**src/rtl/filter2d_feeder_if.sv**
```systemverilog
// Bundle of host config, upstream pixel stream and filter-facing signals for filter2d_feeder.
// The slave modport is the feeder's view; master is the host/upstream/filter side.
interface filter2d_feeder_if;
    logic       cfg_we;
    logic [3:0] cfg_idx;
    logic [7:0] cfg_data;
    logic [3:0] gap;
    logic       start;
    logic       abort;
    logic       s_valid;
    logic [7:0] s_data;
    logic       s_ready;
    logic       o_strb;
    logic [7:0] o_data;
    logic       h_write;
    logic [3:0] h_idx;
    logic [7:0] h_data;
    logic       busy;
    logic       done;

    modport master (
        output cfg_we, cfg_idx, cfg_data, gap, start, abort, s_valid, s_data,
        input  s_ready, o_strb, o_data, h_write, h_idx, h_data, busy, done
    );

    modport slave (
        input  cfg_we, cfg_idx, cfg_data, gap, start, abort, s_valid, s_data,
        output s_ready, o_strb, o_data, h_write, h_idx, h_data, busy, done
    );
endinterface

```
**src/rtl/filter2d_feeder.sv**
```systemverilog
// Feeds the 2D filter: replays a host-loaded 3x3 coefficient shadow bank into the
// filter's coefficient port, then forwards one frame of pixels with a programmable gap.
module filter2d_feeder #(
    parameter int IMG_W  = 256,
    parameter int IMG_H  = 256,
    parameter int N_COEF = 9
) (
    input logic              clk,
    input logic              rstn,
    filter2d_feeder_if.slave bus
);
    localparam logic [15:0] LAST_PIX = 16'(IMG_W * IMG_H - 1);
    localparam logic [3:0]  LAST_K   = 4'(N_COEF - 1);

    typedef enum logic [1:0] {IDLE, COEF, STREAM, DONE} state_t;

    state_t      state_q, state_d;
    logic [3:0]  coefCnt_q, coefCnt_d;
    logic [3:0]  gapCnt_q, gapCnt_d;
    logic [3:0]  gapLat_q, gapLat_d;
    logic [15:0] pixCnt_q, pixCnt_d;
    logic        strb_q, strb_d;
    logic [7:0]  data_q, data_d;
    logic [7:0]  shadow_q [N_COEF];
    logic [7:0]  shadow_d [N_COEF];
    logic [7:0]  coefVal;
    logic        readyInt;
    logic        handshake;

    assign readyInt  = (state_q == STREAM) && (gapCnt_q == 4'd0);
    assign handshake = readyInt && bus.s_valid;

    always_comb begin
        coefVal = 8'd0;
        for (int i = 0; i < N_COEF; i++) begin
            if (coefCnt_q == 4'(i)) coefVal = shadow_q[i];
        end
    end

    always_comb begin
        state_d   = state_q;
        coefCnt_d = coefCnt_q;
        gapCnt_d  = gapCnt_q;
        gapLat_d  = gapLat_q;
        pixCnt_d  = pixCnt_q;
        strb_d    = 1'b0;
        data_d    = data_q;
        shadow_d  = shadow_q;

        case (state_q)
            IDLE: begin
                // A write in the start cycle lands before COEF reads the bank.
                if (bus.cfg_we && (bus.cfg_idx <= LAST_K)) begin
                    for (int i = 0; i < N_COEF; i++) begin
                        if (bus.cfg_idx == 4'(i)) shadow_d[i] = bus.cfg_data;
                    end
                end
                if (bus.start) begin
                    state_d   = COEF;
                    coefCnt_d = 4'd0;
                    gapCnt_d  = 4'd0;
                    pixCnt_d  = 16'd0;
                    gapLat_d  = bus.gap;
                end
            end
            COEF: begin
                if (coefCnt_q == LAST_K) begin
                    state_d   = STREAM;
                    coefCnt_d = 4'd0;
                end else begin
                    coefCnt_d = coefCnt_q + 4'd1;
                end
            end
            STREAM: begin
                if (handshake) begin
                    strb_d   = 1'b1;
                    data_d   = bus.s_data;
                    gapCnt_d = gapLat_q;
                    if (pixCnt_q == LAST_PIX) begin
                        state_d  = DONE;
                        pixCnt_d = 16'd0;
                    end else begin
                        pixCnt_d = pixCnt_q + 16'd1;
                    end
                end else if (gapCnt_q != 4'd0) begin
                    gapCnt_d = gapCnt_q - 4'd1;
                end
            end
            DONE: begin
                state_d = IDLE;
            end
            default: begin
                state_d = IDLE;
            end
        endcase

        // Abort outranks start and any same-cycle handshake.
        if (bus.abort) begin
            state_d   = IDLE;
            coefCnt_d = 4'd0;
            gapCnt_d  = 4'd0;
            pixCnt_d  = 16'd0;
            strb_d    = 1'b0;
            data_d    = data_q;
        end
    end

    always_ff @(posedge clk or negedge rstn) begin
        if (!rstn) begin
            state_q   <= IDLE;
            coefCnt_q <= 4'd0;
            gapCnt_q  <= 4'd0;
            gapLat_q  <= 4'd0;
            pixCnt_q  <= 16'd0;
            strb_q    <= 1'b0;
            data_q    <= 8'd0;
            for (int i = 0; i < N_COEF; i++) shadow_q[i] <= 8'd0;
        end else begin
            state_q   <= state_d;
            coefCnt_q <= coefCnt_d;
            gapCnt_q  <= gapCnt_d;
            gapLat_q  <= gapLat_d;
            pixCnt_q  <= pixCnt_d;
            strb_q    <= strb_d;
            data_q    <= data_d;
            shadow_q  <= shadow_d;
        end
    end

    assign bus.s_ready = readyInt;
    assign bus.o_strb  = strb_q;
    assign bus.o_data  = data_q;
    assign bus.h_write = (state_q == COEF);
    assign bus.h_idx   = (state_q == COEF) ? coefCnt_q : 4'd0;
    assign bus.h_data  = (state_q == COEF) ? coefVal : 8'd0;
    assign bus.busy    = (state_q != IDLE);
    assign bus.done    = (state_q == DONE);
endmodule

```
**src/flat_wrapper.sv**
```systemverilog
// flat-port wrapper written by rule: the top's interface ports become plain ports
module filter2d_feeder_flat 
#(
    parameter int IMG_W  = 256,
    parameter int IMG_H  = 256,
    parameter int N_COEF = 9
)
  (clk, rstn, bus_cfg_we, bus_cfg_idx, bus_cfg_data, bus_gap, bus_start, bus_abort, bus_s_valid, bus_s_data, bus_s_ready, bus_o_strb, bus_o_data, bus_h_write, bus_h_idx, bus_h_data, bus_busy, bus_done);
  filter2d_feeder_if bus_i ();
  input logic clk;
  input logic rstn;
  input wire logic [$bits(bus_i.cfg_we)-1:0] bus_cfg_we;
  input wire logic [$bits(bus_i.cfg_idx)-1:0] bus_cfg_idx;
  input wire logic [$bits(bus_i.cfg_data)-1:0] bus_cfg_data;
  input wire logic [$bits(bus_i.gap)-1:0] bus_gap;
  input wire logic [$bits(bus_i.start)-1:0] bus_start;
  input wire logic [$bits(bus_i.abort)-1:0] bus_abort;
  input wire logic [$bits(bus_i.s_valid)-1:0] bus_s_valid;
  input wire logic [$bits(bus_i.s_data)-1:0] bus_s_data;
  output wire logic [$bits(bus_i.s_ready)-1:0] bus_s_ready;
  output wire logic [$bits(bus_i.o_strb)-1:0] bus_o_strb;
  output wire logic [$bits(bus_i.o_data)-1:0] bus_o_data;
  output wire logic [$bits(bus_i.h_write)-1:0] bus_h_write;
  output wire logic [$bits(bus_i.h_idx)-1:0] bus_h_idx;
  output wire logic [$bits(bus_i.h_data)-1:0] bus_h_data;
  output wire logic [$bits(bus_i.busy)-1:0] bus_busy;
  output wire logic [$bits(bus_i.done)-1:0] bus_done;
  assign bus_i.cfg_we = bus_cfg_we;
  assign bus_i.cfg_idx = bus_cfg_idx;
  assign bus_i.cfg_data = bus_cfg_data;
  assign bus_i.gap = bus_gap;
  assign bus_i.start = bus_start;
  assign bus_i.abort = bus_abort;
  assign bus_i.s_valid = bus_s_valid;
  assign bus_i.s_data = bus_s_data;
  assign bus_s_ready = bus_i.s_ready;
  assign bus_o_strb = bus_i.o_strb;
  assign bus_o_data = bus_i.o_data;
  assign bus_h_write = bus_i.h_write;
  assign bus_h_idx = bus_i.h_idx;
  assign bus_h_data = bus_i.h_data;
  assign bus_busy = bus_i.busy;
  assign bus_done = bus_i.done;
  filter2d_feeder #(.IMG_W(IMG_W), .IMG_H(IMG_H), .N_COEF(N_COEF)) u_core (.clk(clk), .rstn(rstn), .bus(bus_i));
endmodule
```
**config.mk**
```make
export PLATFORM = asap7
export DESIGN_NAME = filter2d_feeder_flat
export DESIGN_NICKNAME = d
export VERILOG_FILES = /design/src/rtl/filter2d_feeder_if.sv /design/src/rtl/filter2d_feeder.sv /design/src/flat_wrapper.sv
export SDC_FILE = /design/constraint.sdc
export NUM_CORES = 1
export LEC_CHECK = 0
export BUFFER_PORTS_ARGS = -buffer_cell BUFx2_ASAP7_75t_R
export CORE_UTILIZATION = 58
export CORNER = BC
export DETAILED_ROUTE_END_ITERATION = 8
export GPL_ROUTABILITY_DRIVEN = 0
export GPL_TIMING_DRIVEN = 0
export PLACE_DENSITY = 0.84
export SYNTH_ARGS = -nofsm -noshare
export SYNTH_HDL_FRONTEND = slang
export SYNTH_SLANG_ARGS = --single-unit
```
**constraint.sdc**
```tcl
# times in ps, capacitances in fF
create_clock -name clk -period 615 [get_ports clk]
set_clock_uncertainty 20 [all_clocks]
set_input_delay 123 -clock clk [delete_from_list [all_inputs] [get_ports clk]]
set_output_delay 123 -clock clk [all_outputs]
set_load 3 [all_outputs]
```
---- Word level (Yosys, flattened, before mapping) ----
Index checks and enable logic that the tools add are counted.
Widths: inputs -> output; s select.
operators by class
  bitwise operators ....................... 1
  mux-type cells .......................... 33
  $add $sub $neg .......................... 3
  $lt $le $gt $ge ......................... 1
  equal/unequal tests ..................... 25
  reductions and logical operators ........ 26
operator list
  operator               count
  $mux 8                 10
  $mux 16                4
  $reduce_and 3->1       12
  $eq 4x3->1 const B     8
  $pmux 16 s2            1
  $mux 4                 7
  $add 16x1->16 const B  1
  $eq 16x16->1 const B   1
  $eq 4x2->1 const B     4
  $pmux 4 s2             2
  $logic_not 4->1        3
  $mux 2                 5
  $eq 4x1->1 const B     2
  $eq 4x4->1 const B     2
  $pmux 2 s4             1
  $ne 3x2->1 const B     2
  $ne 3x3->1 const B     2
  $reduce_bool 3->1      2
  $add 4x1->4 const B    1
  $eq 2x2->1 const B     2
  $le 4x4->1 const B     1
  $ne 4x3->1 const B     1
  $reduce_and 2->1       2
  $reduce_and 4->1       1
  8 further kinds        12
storage, ports and cells
  output and inout port bits .............. 25
  flip-flop bits (word level) ............. 111
  logic and storage cells ................. 105
  input bits .............................. 30

---- Longest topological paths before layout ----
  word-level depth ........................ 11
  depth in mapped cells ................... 8
  mapped depth without buffers ............ 5

---- Worst setup path after synthesis ----
Ideal clock, no wire load.
  path kind ............................... register to output
  from .................................... reg u_core.coefCnt_q[3]
  to ...................................... out bus_h_data[4]
  cell stages (with the launch flop) ...... 6
  path buffers ............................ 0
  path slack .............................. 285.8 ps
  arrival ................................. 186.2 ps
  data required time ...................... 472.0 ps
  cells stage by stage .................... DFFASRHQNx1 -> INVx1 -> OR4x1 -> OA211x2 -> AO221x1 -> AOI221x1
between the ends
  longest elaborated chain between the ends .. 11
  elaborated cells between the ends (all ways) .. 19
  classes of those cells .................. eq/ne: 8; mux: 10; reduce/logical: 1
ends and longest elaborated chain
  what                    line                    RTL
  start, declared         filter2d_feeder.sv:18   logic [3:0] coefCnt_q, coefCnt_d;
  start signal, assigned  filter2d_feeder.sv:120  coefCnt_q <= coefCnt_d;
  $logic_not 4->1         filter2d_feeder.sv:36   if (coefCnt_q == 4'(i)) coefVal = shadow_q[i];
  $mux 8 (8 in series)    filter2d_feeder.sv:36
  $mux 8 *                filter2d_feeder.sv:36
  $mux 8 *                filter2d_feeder.sv:135  assign bus.h_data = (state_q == COEF) ? coefVal : 8'd0;
  end, declared           flat_wrapper.sv:25      output wire logic [$bits(bus_i.h_data)-1:0] bus_h_data;
Mark *: on every way between the ends. The rest lies on a longest branch, timed or not.

---- Worst setup path in the final report ----
Ends and elaborated chain as after synthesis.

==> reports/results.md <==
| Item | Reported |
| --- | --- |
| ANT cells | 0 |
| HP Start | u_core.pixCnt_q[9] |
| Post-synthesis average cell area | 0.151 sq um |
| Most used DFF post-synth | DFFASRHQNx1_ASAP7_75t_R |
| 1st-pass router iterations | 4 |
| HPWL after detailed placement | 1340 um |
| Crit. End Element | output pin |
| Wire length on M4 | 207 um |
| Maximum achievable frequency | 2.39 GHz |
| Maximum fanout along the worst path | 9 |
| Fraction of layout instances using a drive strength above 1 | 0.338 |
| Clock tree from TritonCTS | built |
| Final setup fails | 0 |
| Clock root buffer | BUFx4_ASAP7_75t_R |
| Ports placed on the boundary | 55 |
| Wire length of the first global-routing pass | 2900 um |
| Via density | 7.37 |
| Syn. warnings | 1 |
| Total GRT Usage | 0.110 |
| R2r startpoint | u_core.gapCnt_q[0] |
| Buffers added on ports | 45 |
| Crit path from | u_core.coefCnt_q[3] |
| CTS clock-pin slew for the worst setup and hold paths | 22 ps |
| NumNets Final | 777 |
| DRC violation count after routing | 0 |
| Power per unit of standard cell area | 11,300 nW/um^2 |
| M3 WL | 937 um |
| Leakage dissipation | 51.5 nW |
| Starting DRC count in detailed routing | 152 |
| Post-synth top area cell | DFFASRHQNx1_ASAP7_75t_R |
| Post-CTS Resized | 0 |
| Required time worst endpoint | 472 ps |
| Final hold vios | 0 |
| Number of violations of the max-capacitance limit | 0 |
| Number of antenna-violating nets in the routed design | 0 |
| Vias in the first global route | 5,700 |
| Cell area after synthesis | 87.6 sq um |
| Clock sink count | 111 |
| Die Height | 14.3 um |
| Maximum clock insertion buffer count | 2 |
| Die width | 14.3 um |
| Vias | 6,209 |
| Fraction of post-synthesis cell area in the top cell type by area | 0.481 |
| Number of standard cells after synthesis | 579 |
| Detailed-route wire length per cell | 2.16 um |
| Final WL | 1820 um |
| Final critical-path required period | 418 ps |
| Number of placement rows | 45 |
| Post-CTS setup-driven buffer insertion count | 0 |
| Unrepaired setup endpoints after global routing | false |
| Type of the most critical hold path | reg -> reg |
| Library cells used by synthesis | 43 |
| Peak ir drop on the vdd network | 3.38 mV |
| Most area-consuming cells after synthesis | DFFASRHQNx1_ASAP7_75t_R (48%), OA21x2_ASAP7_75t_R (10%), NAND2x1_ASAP7_75t_R (8.4%) |
| Number of buffers inserted by hold repair at cts | 0 |
| Sum of negative setup slack | 0 ps |
| Status | complete, no violations |
| Area of the placeable core | 149 sq um |
| Pins Over Slew Limit | 0 |
| Clock latency reported for the late side of the worst-skew pair | 51 ps |
| Starting density of the core | 0.588 |
| Pin count of the biggest net entering global routing | 42 |
| Total chip power | 1.14 mW |
| Max-slew headroom | 0.562 |
| Worst setup SP type | register |
| Number of register bits inferred by synthesis | 111 |
| Share of flip-flops with an asynchronous set or reset | 1.00 |
| Sequential element share of the synthesized area | 0.481 |
| M2 routed wirelength after detailed routing | 615 um |
| Worst slew pin tran | 140 ps |
| Leftover overflow at the end of global routing | 0 |
| Level count of the clock H-tree | 3 |
| Data arrival time of the critical path | 275 ps |
| Area of the die | 204 sq um |
| Post-route fraction of the period consumed by the critical path | 0.680 |
| Layout overhead on the synthesized area | 15.1% |
| Startpoint-to-endpoint class of the critical path | reg -> out |
| Number of buffers added by the clock tree synthesis step | 9 |
-- cell families after synthesis --
logic type / count (synthesis) / synth area share
DFF: 111 / 0.481
buffers and inverters: 87 / 0.0653
and+or+nand+nor: 187 / 0.197
xor gates and xnor gates: 1 / 0.00183
AOI/OAI and AO/OA: 192 / 0.255
other: 1 / 0.000500
-- routing by layer --
layer  global-route usage  part of all wire  vias up
M1                      -                 -     2251
M2                  0.251              0.34     3455
M3                  0.230              0.52      439
M4                 0.0283              0.11       60
M5                 0.0275             0.030        4
M6                      0           0.00055        0
M7                      0                 0        -
-- power by group --
group | switching (mW) | internal, mW
registers | 0.0865 | 0.415
logic | 0.227 | 0.256
clock network | 0.0900 | 0.0662
-- cell usage after synthesis (2+ instances only) --
cell and count:
INVx1_ASAP7_75t_R 40, AND3x2_ASAP7_75t_R 2, AO31x2_ASAP7_75t_R 3, OR4x1_ASAP7_75t_R 18
AND3x1_ASAP7_75t_R 11, BUFx3_ASAP7_75t_R 18, NAND2x1_ASAP7_75t_R 84, AND2x2_ASAP7_75t_R 11
OA211x2_ASAP7_75t_R 8, NOR2x1_ASAP7_75t_R 12, AOI21x1_ASAP7_75t_R 7, OAI22x1_ASAP7_75t_R 4
OR2x2_ASAP7_75t_R 8, AO221x1_ASAP7_75t_R 2, BUFx2_ASAP7_75t_R 21, AOI22x1_ASAP7_75t_R 2
OR3x1_ASAP7_75t_R 26, AND4x1_ASAP7_75t_R 6, BUFx6f_ASAP7_75t_R 3, OA22x2_ASAP7_75t_R 8
INVx2_ASAP7_75t_R 2, OAI21x1_ASAP7_75t_R 8, AO22x1_ASAP7_75t_R 2, BUFx4f_ASAP7_75t_R 2
AO21x1_ASAP7_75t_R 37, OA21x2_ASAP7_75t_R 90, AOI221x1_ASAP7_75t_R 9, OR5x1_ASAP7_75t_R 3
OA222x2_ASAP7_75t_R 8, DFFASRHQNx1_ASAP7_75t_R 111
-- through the flow --
step                worst slack [ps]  instances   util  instance area (sq um)  hold slack, ps
detailed placement               257        826  0.664                   98.9            20.0
global route                     187        842  0.677                    101            21.5
CTS                              200        842  0.677                    101            20.1
floorplan                        286        689      -                   92.4            17.8
finish                           197        842  0.677                    101            19.9
global placement                 259        824  0.660                   98.3            18.9
-- critical path, cell delays in order (launching register included) --
cell,delay (ps)
DFFASRHQNx1_ASAP7_75t_R,58
INVx1_ASAP7_75t_R,29
OR4x1_ASAP7_75t_R,43
OA211x2_ASAP7_75t_R,36
AO221x1_ASAP7_75t_R,23
AOI221x1_ASAP7_75t_R,12
BUFx2_ASAP7_75t_R,21
-- final cells by class --
class | count | area (sq um)
Fill cell | 761 | 48.2
Tap cell | 90 | 2.62
Clock buffer | 13 | 1.57
Sequential cell | 111 | 42.1
Tie cell | 111 | 4.86
Inverter | 43 | 1.94
Multi-Input combinational cell | 380 | 39.7
Timing Repair Buffer | 47 | 3.92
Clock inverter | 3 | 0.277
Buffer | 44 | 3.78
-- cells in the final DEF, fill, tap and decap left out, types with 6 or more instances in the layout --
cell type / instances
DFFASRHQNx1_ASAP7_75t_R: 111
TIEHIx1_ASAP7_75t_R: 111
OA21x2_ASAP7_75t_R: 90
NAND2x1_ASAP7_75t_R: 84
BUFx2_ASAP7_75t_R: 67
INVx1_ASAP7_75t_R: 40
AO21x1_ASAP7_75t_R: 37
OR3x1_ASAP7_75t_R: 26
OR4x1_ASAP7_75t_R: 18
BUFx3_ASAP7_75t_R: 18
NOR2x1_ASAP7_75t_R: 12
AND3x1_ASAP7_75t_R: 11
AND2x2_ASAP7_75t_R: 11
AOI221x1_ASAP7_75t_R: 9
BUFx4_ASAP7_75t_R: 9
OA22x2_ASAP7_75t_R: 8
OA211x2_ASAP7_75t_R: 8
OR2x2_ASAP7_75t_R: 8
OA222x2_ASAP7_75t_R: 8
OAI21x1_ASAP7_75t_R: 8
AOI21x1_ASAP7_75t_R: 7
AND4x1_ASAP7_75t_R: 6
-- flip-flops by register name (all words and copies together), names as in the netlist --
| signal | count |
|---|---|
| u_core.bus.o_data | 8 |
| u_core.bus.o_strb | 1 |
| u_core.coefCnt_q | 4 |
| u_core.gapCnt_q | 4 |
| u_core.gapLat_q | 4 |
| u_core.pixCnt_q | 16 |
| u_core.shadow_q | 72 |
| u_core.state_q | 2 |
-- path summary, 6_finish.rpt --
kind,slack (ps),to,cells after the start
worst max register to register,366,u_core.pixCnt_q[8],7
min in group asynchronous,68,u_core.pixCnt_q[1],1
worst min register to register,20,u_core.pixCnt_q[9],1
worst max-delay path,197,bus_h_data[4],6
max in group asynchronous,396,u_core.shadow_q[23],3
worst min-delay path,20,u_core.pixCnt_q[9],1
No activity file was read; power rests on OpenSTA's default activity.
